`config.mk`:
```
export PLATFORM = ihp-sg13g2
export DESIGN_NAME = regfile_dump_reader
export DESIGN_NICKNAME = d
export VERILOG_FILES = /design/src/rtl/regfile_dump_reader.sv
export SDC_FILE = /design/constraint.sdc
export NUM_CORES = 1
export LEC_CHECK = 0
export BUFFER_PORTS_ARGS = -buffer_cell sg13g2_buf_1
export CAP_MARGIN = 30
export CORE_UTILIZATION = 55
export CTS_BUF_LIST = sg13g2_buf_8
export CTS_CLUSTER_SIZE = 8
export DETAILED_ROUTE_END_ITERATION = 12
export PLACE_DENSITY_LB_ADDON = 0.25
export SYNTH_ARGS = -nofsm -noshare
export SYNTH_HDL_FRONTEND = slang
export SYNTH_SLANG_ARGS = --single-unit
```
`constraint.sdc`:
```
create_clock -name Clk -period 1.85 [get_ports Clk]
set_clock_uncertainty 0.05 [all_clocks]
set_input_delay 0.185 -clock Clk [delete_from_list [all_inputs] [get_ports Clk]]
set_output_delay 0.185 -clock Clk [all_outputs]
set_load 0.03 [all_outputs]
```
`src/rtl/regfile_dump_reader.sv`:
```
// regfile_dump_reader: debug readout engine. It walks every register through the
// register file's debug read port and streams each value, then a checksum beat.
`default_nettype none

module regfile_dump_reader #(
  parameter int W = 8,
  parameter int A = 3
) (
  input  logic         Clk,
  input  logic         ResetN,
  input  logic         Start,
  input  logic         Halted,
  input  logic         Abort,
  output logic [A-1:0] RdAddr,
  input  logic [W-1:0] RdData,
  output logic [W-1:0] OutData,
  output logic [A-1:0] OutAddr,
  output logic         OutValid,
  input  logic         OutReady,
  output logic         OutLast,
  output logic         Busy,
  output logic         Done
);

  typedef enum logic [2:0] {
    S_IDLE  = 3'd0,
    S_FETCH = 3'd1,
    S_SEND  = 3'd2,
    S_CSUM  = 3'd3,
    S_DONE  = 3'd4
  } state_e;

  localparam logic [A-1:0] LAST_IDX = {A{1'b1}};

  state_e         state_q, state_d;
  logic [A-1:0]   idx_q, idx_d;
  logic [W-1:0]   sum_q, sum_d;
  logic [W-1:0]   data_q, data_d;
  logic [A-1:0]   addr_q, addr_d;
  logic           valid_q, valid_d;
  logic           last_q, last_d;
  logic           hs;

  always_ff @(posedge Clk) begin
    if (!ResetN) begin
      state_q <= S_IDLE;
      idx_q   <= '0;
      sum_q   <= '0;
      data_q  <= '0;
      addr_q  <= '0;
      valid_q <= 1'b0;
      last_q  <= 1'b0;
    end else begin
      state_q <= state_d;
      idx_q   <= idx_d;
      sum_q   <= sum_d;
      data_q  <= data_d;
      addr_q  <= addr_d;
      valid_q <= valid_d;
      last_q  <= last_d;
    end
  end

  assign hs = valid_q & OutReady;

  always_comb begin
    state_d = state_q;
    idx_d   = idx_q;
    sum_d   = sum_q;
    data_d  = data_q;
    addr_d  = addr_q;
    valid_d = valid_q;
    last_d  = last_q;

    case (state_q)
      S_IDLE: begin
        if (Start && Halted) begin
          idx_d   = '0;
          sum_d   = '0;
          state_d = S_FETCH;
        end
      end
      S_FETCH: begin
        data_d  = RdData;
        addr_d  = idx_q;
        sum_d   = sum_q + RdData;
        valid_d = 1'b1;
        state_d = S_SEND;
      end
      S_SEND: begin
        if (hs) begin
          if (idx_q == LAST_IDX) begin
            // checksum beat reuses the held valid, no bubble before it
            data_d  = sum_q;
            addr_d  = '0;
            last_d  = 1'b1;
            state_d = S_CSUM;
          end else begin
            idx_d   = idx_q + A'(1);
            valid_d = 1'b0;
            state_d = S_FETCH;
          end
        end
      end
      S_CSUM: begin
        if (hs) begin
          valid_d = 1'b0;
          last_d  = 1'b0;
          state_d = S_DONE;
        end
      end
      S_DONE: begin
        state_d = S_IDLE;
      end
      default: begin
        state_d = S_IDLE;
      end
    endcase

    // Abort beats any handshake in the same cycle
    if (Abort && (state_q != S_IDLE)) begin
      state_d = S_IDLE;
      idx_d   = '0;
      sum_d   = '0;
      valid_d = 1'b0;
      last_d  = 1'b0;
    end
  end

  assign RdAddr   = (state_q == S_FETCH) ? idx_q : '0;
  assign OutData  = data_q;
  assign OutAddr  = addr_q;
  assign OutValid = valid_q;
  assign OutLast  = last_q;
  assign Busy     = (state_q != S_IDLE);
  assign Done     = (state_q == S_DONE);

endmodule

`default_nettype wire

```
==> flow_summary.ini, run 1 <==
[min_path]
timing.hold.worst.class = input pin to flop
whs_path_depth = 3

[finish]
seq_area_um2 = 1323
finalNonFillerCells = 278
nets = 293
drive_gt1_frac = 0.03237
antennaDiodeCount = 0
mostFrequentLayoutCells = buf_1 (42), dfrbpq_1 (27), tiehi (27), a21oi_1 (27), nor2_1 (21)
nFillCells = 283
multi_input_area_um2 = 1557
mostFrequentLayoutCell = buf_1
areaGrowthSynthToFinish_pct = 14.46

[detailed_routing]
drt-initial-drc-count = 89
vias_per_cell = 5.647
drt_wl_total_um = 5446
vias = 1570
firstDrtPassIters = 4
dr_wl_metal3_um = 2305
drc = 0
wl_per_cell_um = 19.59
routed-wl-metal4_um = 81
detail-route-antenna-nets = 0
wl_metal2_um = 3059

[status]
status = complete, no violations

[synth]
synth_area_per_cell_um2 = 14.61
synth_cells = 213
synth_xor_area_frac = 0.01866
ys_types = 30
netlist.area_leader.share = 0.4251
yosys.area.top_type = dfrbpq_1
synth_comb_area_leader = simple AND/OR/NAND/NOR gates
syn_area_um2 = 3112
synth.area.mux_share = 0.005831
ys_seq_area_frac = 0.4251
ys_seq_elements = 27
synth-simple-area-share = 0.2997
yosys-top-cells-area = dfrbpq_1 (43%), a21oi_1 (7.9%), o21ai_1 (5.2%), nor2_1 (4.9%), nand3_1 (4.7%)
synth_compound_area_frac = 0.1761
yosysWarningCount = 1

[timing]
fin_tns_setup_ns = 0
fmax_ghz = 0.6545
worst-slew-pin-transition_ns = 0.3744
rsz0062_at_grt = false
fin_crit_sh = 0.8259
final-hold-violation-count = 0
drv_slew = 0
max_slew_margin = 0.8507
hold-worst-slack_ns = 0.2302
period_minus_slack_ns = 1.528
drv_fanout = 0
setup_viol = 0

[clock_tree]
cts_tree = built
hold_buffers = 0
cts_max_level = 2
clock_latency_ns = 0.14
post-cts-setup-buffer-count = 0
clock_path_buffers = 2
clk_pin_slew_ns = 0.03
clockRootBuffer = buf_8
cts_resized = 0
cts-buffers-inserted = 5
clock_sinks = 27

[placed_design]
dp.cells = 272
gp_congestion = 0.4551
portBuffers = 31
detailed_place_hpwl_um = 4377

[setup_path]
startpoint_type = flop
crit_type = flop to flop
worst_r2r_path_depth = 8
end_kind = flop
worstPathMaxFanout = 8
cp.arrival_ns = 1.50
cp.required_ns = 1.82

[power_and_ir_drop]
peakVddDrop_uv = 1373
powerDensity_nw_per_um2 = 363.2
total_power_w = 0.001294
p_leak_nw = 126.6

[floorplan]
coreArea_um2 = 5378
die_x_um = 110.2
rows = 19
start_util = 0.5786
tap_cells = 0
die_area_um2 = 12150
dieHeight_um = 110.2
io_pins = 32

[grt]
overflow = 0
grt_use_total = 0.06584
grt_pass1_vias = 1585
grt_pass1_wl_um = 9288
grt_max_degree = 9
antenna_found_initial = 0

[job]
cap_violations = 0
worst max-delay path, cell delays in order (launching register included):
cell,delay [ns]
dfrbpq_1,0.24
nor2_2,0.14
nand4_1,0.15
buf_1,0.14
a22oi_1,0.25
buf_2,0.19
buf_1,0.12
o21ai_1,0.07
nor2b_1,0.05
layout make-up:
cell class              instances  area share
clock buffers                   5     0.03311
flip-flops and latches         27      0.3714
repair buffers                 43     0.08813
clock inverters                 1    0.001528
multi-input cells             166      0.4371
tie cells                      27     0.05502
inverters                       9     0.01375
metrics by stage:
stage,worst slack [ns],util,instance area (µm²)
floorplan,0.5180,-,3300
finish,0.3220,0.6623,3562
CTS,0.3407,0.6623,3562
global route,0.1699,0.6623,3562
global placement,0.4141,0.6393,3438
detailed placement,0.3530,0.6393,3438
cell families after synthesis:
| group | Yosys count |
|---|---|
| simple gates | 105 |
| compound gates | 56 |
| flops | 27 |
| buf+inv | 19 |
| xor+xnor | 4 |
| mux | 1 |
| other cells | 1 |
synthesized netlist by cell type (all sizes together):
library cell	instances
or2	2
a21o	5
dfrbpq	27
nand3	16
nand3b	4
or4	2
xnor2	2
a21oi	27
xor2	2
and3	2
nor4	2
buf	10
and2	7
nand2b	1
nor2b	13
nand4	3
nand2	20
nor3	10
nor2	22
a221oi	3
and4	1
a22oi	3
tiehi	1
mux2	1
o21ai	18
inv	9
flip-flops by register name, indices dropped and copies added, names as in the netlist:
signal,count
OutData,8
OutLast,1
OutAddr,3
idx_q,3
sum_q,8
OutValid,1
state_q,3
layer usage:
metal,global-route usage,up-vias,share of wire
Metal3,0.09605,16,0.42
Metal2,0.1781,687,0.56
Metal4,0,0,0.015
Metal1,-,867,-
Metal5,0,-,0
final timing paths:
path / start / end / slack, ns
max: state_q[0] / OutData[1] / 0.32
min: RdData[0] / sum_q[0] / 0.23
max reg2reg: state_q[0] / OutData[1] / 0.32
min reg2reg: OutAddr[0] / OutAddr[0] / 0.25
power by group:
part	internal (W)	switching, W
Sequential	0.000816	0.0000112
Clock	0.000201	0.000134
Combinational	0.0000440	0.0000869
Total	0.00106	0.000232
(Power assumes the default switching activity.)
==> run 2: changes to the inputs <==
==> constraint.sdc (replaced) <==
create_clock -name Clk -period 1.5 [get_ports Clk]
set_clock_uncertainty 0.05 [all_clocks]
set_input_delay 0.15 -clock Clk [delete_from_list [all_inputs] [get_ports Clk]]
set_output_delay 0.15 -clock Clk [all_outputs]
set_load 0.03 [all_outputs]
==> run 2 against run 1 <==
- clock-buffer cell count is the same
- clock power grew 26%
- highest routed layer is now Metal5
- flip-flop and latch count is the same
- fmax increased by 11%
- hold slack got worse by 0.098 ns
- setup slack lost 0.20 ns
- core utilization grew 1.2 points
- critical endpoint is now OutData[7]
- via count up 4.3%
==> flow_summary.ini, run 2 (synthesis results as in run 1) <==
[status]
status = complete, no violations

[setup_path]
cp.arrival_ns = 1.36
end_kind = flop
crit_slowest_cell = dfrbpq_1
crit_type = flop to flop
critPathMaxStageDelay_ns = 0.20
crit_family = simple AND/OR/NAND/NOR gates
cp_cell_sequence = nor2_2, nand4_1, a21o_1, a22oi_1, buf_2, nor2_1, a21oi_1, and2_1
worstPathMaxFanout = 8
cp.buffers_inverters = 1
critPathLaunch = state_q[2]
startpoint_type = flop
reg2reg_from = state_q[2]
cp.required_ns = 1.48

[finish]
multi_input_area_um2 = 1557
finalNonFillerCells = 287
final_util = 0.6748
nets = 302
nFillCells = 290
mostFrequentLayoutCell = buf_1
mostFrequentLayoutCells = buf_1 (50), dfrbpq_1 (27), tiehi (27), a21oi_1 (27), nor2_1 (21)
seq_area_um2 = 1323
antennaDiodeCount = 0
areaGrowthSynthToFinish_pct = 16.62
drive_gt1_frac = 0.03484

[placed_design]
pre_cts_ws_ns = 0.09050
portBuffers = 31
gp_congestion = 0.4551
dp.cells = 277
detailed_place_hpwl_um = 4609

[detailed_routing]
drt-initial-drc-count = 99
wl_per_cell_um = 20.09
dr_wl_metal3_um = 2406
detail-route-antenna-nets = 0
drc = 0
drt_wl_total_um = 5765
vias_per_cell = 5.704
routed-wl-metal4_um = 118
topRoutingLayerUsed = Metal5
wl_metal2_um = 3237
vias = 1637
firstDrtPassIters = 4

[timing]
setup_viol = 0
fmax_ghz = 0.7257
drv_fanout = 0
worst-slew-pin-transition_ns = 0.1913
final-hold-violation-count = 0
setup_ws_ns = 0.1220
period_minus_slack_ns = 1.378
fin_crit_sh = 0.9187
fin_tns_setup_ns = 0
max_slew_margin = 0.9237
drv_slew = 0
hold-worst-slack_ns = 0.1323

[clock_tree]
clock_path_buffers = 2
clock_latency_ns = 0.14
cts-buffers-inserted = 5
cts_max_level = 2
clockRootBuffer = buf_8
cts_tree = built
hold_buffers = 0
clock_sinks = 27
clk_pin_slew_ns = 0.03

[floorplan]
start_util = 0.5786
io_pins = 32
tap_cells = 0
rows = 19
coreArea_um2 = 5378
die_area_um2 = 12150
dieHeight_um = 110.2
die_x_um = 110.2

[min_path]
timing.hold.worst.class = input pin to flop
hold_start = ResetN

[grt]
grt_use_total = 0.06931
grt_max_degree = 9
antenna_found_initial = 0
overflow = 0
grt_pass1_vias = 1607
grt_pass1_wl_um = 9597

[power_and_ir_drop]
peakVddDrop_uv = 3494
powerDensity_nw_per_um2 = 444.0
p_leak_nw = 121.7

[job]
cap_violations = 0
## run 2: changes by cell type in the layout (fill, tap and decap cells not counted)
| cell | before | now |
|---|---|---|
| buf_1 | 42 | 50 |
| buf_2 | 1 | 2 |
## run 2: repair_timing
action | 4_1_cts | 5_1_grt
setup buffers | 0 | 4
setup endpoints to repair | 0 | 8
resized for setup | 0 | 0
## run 2: metrics by stage
step | total power [W] | area (µm²)
6_report | 0.001611 | 3629
5_1_grt | 0.001679 | 3629
3_5_place_dp | 0.001194 | 3475
3_3_place_gp | 0.001192 | 3475
4_1_cts | 0.001620 | 3598
2_1_floorplan | 0.001155 | 3300
## run 2: final cells by class
class                           count  area share
Multi-Input combinational cell    166      0.4290
Timing Repair Buffer               52      0.1050
Inverter                            9     0.01350
Clock inverter                      1    0.001500
Sequential cell                    27      0.3645
Clock buffer                        5     0.03250
Tie cell                           27     0.05400
## run 2: worst paths after layout
kind	to	slack, ns	cells after the start
worst min register to register	OutAddr[2]	0.25	2
worst min-delay path	OutData[6]	0.13	2
worst max register to register	OutData[7]	0.12	8
worst max-delay path	OutData[7]	0.12	8
## run 2: layer usage
layer / up-vias / global-route usage
Metal1: 887 / -
Metal2: 717 / 0.1888
Metal3: 31 / 0.1002
Metal4: 2 / 0
Metal5: - / 0
## run 2: power breakdown
| part | internal [W] | total [W] | switching [W] |
|---|---|---|---|
| clock network | 0.000248 | 0.000423 | 0.000175 |
| logic | 0.0000582 | 0.000170 | 0.000112 |
| registers | 0.00101 | 0.00102 | 0.0000117 |
==> run 3: changes to the inputs <==
--- a/config.mk
+++ b/config.mk
@@ -8,7 +8,6 @@
 export BUFFER_PORTS_ARGS = -buffer_cell sg13g2_buf_1
 export CAP_MARGIN = 30
 export CORE_UTILIZATION = 55
-export CTS_BUF_LIST = sg13g2_buf_8
 export CTS_CLUSTER_SIZE = 8
 export DETAILED_ROUTE_END_ITERATION = 12
 export PLACE_DENSITY_LB_ADDON = 0.25
==> run 3 against run 2 <==
- die area unchanged
- flip-flop and latch count unchanged
- via count about the same
- clock power decreased by 33%
- wire length decreased by 0.10%
- core utilization decreased by 0.81 points
- register-to-register slack got worse by 0.03 ns
- combinational power about the same
- critical path type unchanged
- highest routed layer is now Metal4
==> flow_summary.ini, run 3 (synthesis results as in run 1) <==
[detailed_routing]
drc = 0
wl_per_cell_um = 20.07
vias_per_cell = 5.707
dr_wl_metal3_um = 2378
vias = 1638
firstDrtPassIters = 4
drt_wl_total_um = 5759
detail-route-antenna-nets = 0
routed-wl-metal4_um = 218
wl_metal2_um = 3162
drt-initial-drc-count = 106

[timing]
setup_ws_ns = 0.09596
period_minus_slack_ns = 1.404
final-hold-violation-count = 0
drv_fanout = 0
max_slew_margin = 0.9217
rsz0062_at_grt = false
fin_crit_sh = 0.9360
fin_tns_setup_ns = 0
drv_slew = 0
worst-slew-pin-transition_ns = 0.1962
fmax_ghz = 0.7122
setup_viol = 0

[setup_path]
end_kind = flop
crit_type = flop to flop
crit_slowest_cell = dfrbpq_1
worst_r2r_path_depth = 8
cp.required_ns = 1.53
startpoint_type = flop
path_depth = 8
cp_cell_sequence = nor2_2, nand4_1, a21o_1, a22oi_1, buf_2, nor2_1, a21oi_1, and2_1
worstPathMaxFanout = 8
crit_end = OutData[7]
worstReg2RegEnd = OutData[7]
crit_family = simple AND/OR/NAND/NOR gates
critPathLaunch = state_q[2]
cp.buffers_inverters = 1
cp.arrival_ns = 1.44
critPathMaxStageDelay_ns = 0.21
reg2reg_from = state_q[2]
reg2reg_slack_ns = 0.1

[clock_tree]
cts_tree = built
clock_path_buffers = 2
clock_sinks = 27
clk_pin_slew_ns = 0.05
cts_max_level = 2
cts-buffers-inserted = 5
clockRootBuffer = buf_4
clock_latency_ns = 0.20

[power_and_ir_drop]
peakVddDrop_uv = 3195
p_seq_frac = 0.690
powerDensity_nw_per_um2 = 409.3
power.switching_w = 0.0002825
pwr-share-comb = 0.116
swShare = 0.1925
p_int_w = 0.001185
p_leak_nw = 121.6
p_clk_frac = 0.194

[finish]
areaGrowthSynthToFinish_pct = 15.22
drive_gt1_frac = 0.03833
final_util = 0.6667
mostFrequentLayoutCells = buf_1 (49), dfrbpq_1 (27), tiehi (27), a21oi_1 (27), nor2_1 (21)
mostFrequentLayoutCell = buf_1
finalNonFillerCells = 287
antennaDiodeCount = 0
nFillCells = 298
nets = 302

[placed_design]
pre_cts_ws_ns = 0.09050
gp_congestion = 0.4551
dp.cells = 277
detailed_place_hpwl_um = 4609
portBuffers = 31

[grt]
grt_use_total = 0.07016
grt_pass1_wl_um = 9583
overflow = 0
antenna_found_initial = 0
grt_max_degree = 9
grt_pass1_vias = 1603

[floorplan]
start_util = 0.5786
io_pins = 32
coreArea_um2 = 5378
die_area_um2 = 12150
rows = 19
tap_cells = 0
dieHeight_um = 110.2
die_x_um = 110.2

[status]
status = complete, no violations

[min_path]
hold_start = ResetN
timing.hold.worst.class = input pin to flop

[job]
cap_violations = 0
-- run 3: layout make-up --
cell class | count | area [µm²] | share of cell area
repair buffers | 52 | 382.8 | 0.1068
flip-flops and latches | 27 | 1323 | 0.3689
inverters | 9 | 48.99 | 0.01366
clock buffers | 5 | 72.58 | 0.02024
clock inverters | 1 | 5.443 | 0.001518
multi-input cells | 166 | 1557 | 0.4342
tie cells | 27 | 196.0 | 0.05466
-- run 3: metal layers --
layer / share of wire / track usage / vias up
Metal1: - / - / 887
Metal5: 0 / 0 / -
Metal3: 0.41 / 0.1019 / 42
Metal2: 0.55 / 0.1904 / 709
Metal4: 0.038 / 0 / 0
-- run 3: worst reg2reg max path, delay by kind of cell (launching register included) --
kind            cells  stage delay [ns]
compound gates      3             0.41
buf+inv             1             0.18
flops               1             0.21
simple gates        4             0.44
-- run 3: per-stage QoR --
step           total power [W]  instance area, µm²  hold WS [ns]
2_1_floorplan         0.001155                3300        0.1901
3_3_place_gp          0.001192                3475        0.2406
3_5_place_dp          0.001194                3475        0.2478
4_1_cts               0.001474                3553       0.06836
5_1_grt               0.001532                3585       0.06307
6_report              0.001468                3585       0.06981
-- run 3: power groups by stage --
stage / combinational [W] / clock (W) / sequential [W]
floorplan: 0.000117 / 0 / 0.00104
global placement: 0.000165 / 0 / 0.00103
detailed placement: 0.000167 / 0 / 0.00103
CTS: 0.000167 / 0.000294 / 0.00101
global route: 0.000192 / 0.000328 / 0.00101
finish: 0.000170 / 0.000284 / 0.00101
-- run 3: worst min-delay path by stage --
stage,endpoint,slack (ns),depth (start not counted)
floorplan,OutAddr[0],0.19,1
finish,OutData[6],0.07,2
detailed placement,state_q[0],0.25,1
CTS,OutData[6],0.07,2
global placement,state_q[0],0.24,1
global route,OutData[6],0.06,2
-- run 3: repair_timing --
item	in CTS	in global routing
setup endpoints to repair	0	12
resized for setup	0	1
hold buffers	0	0
setup buffers	0	4
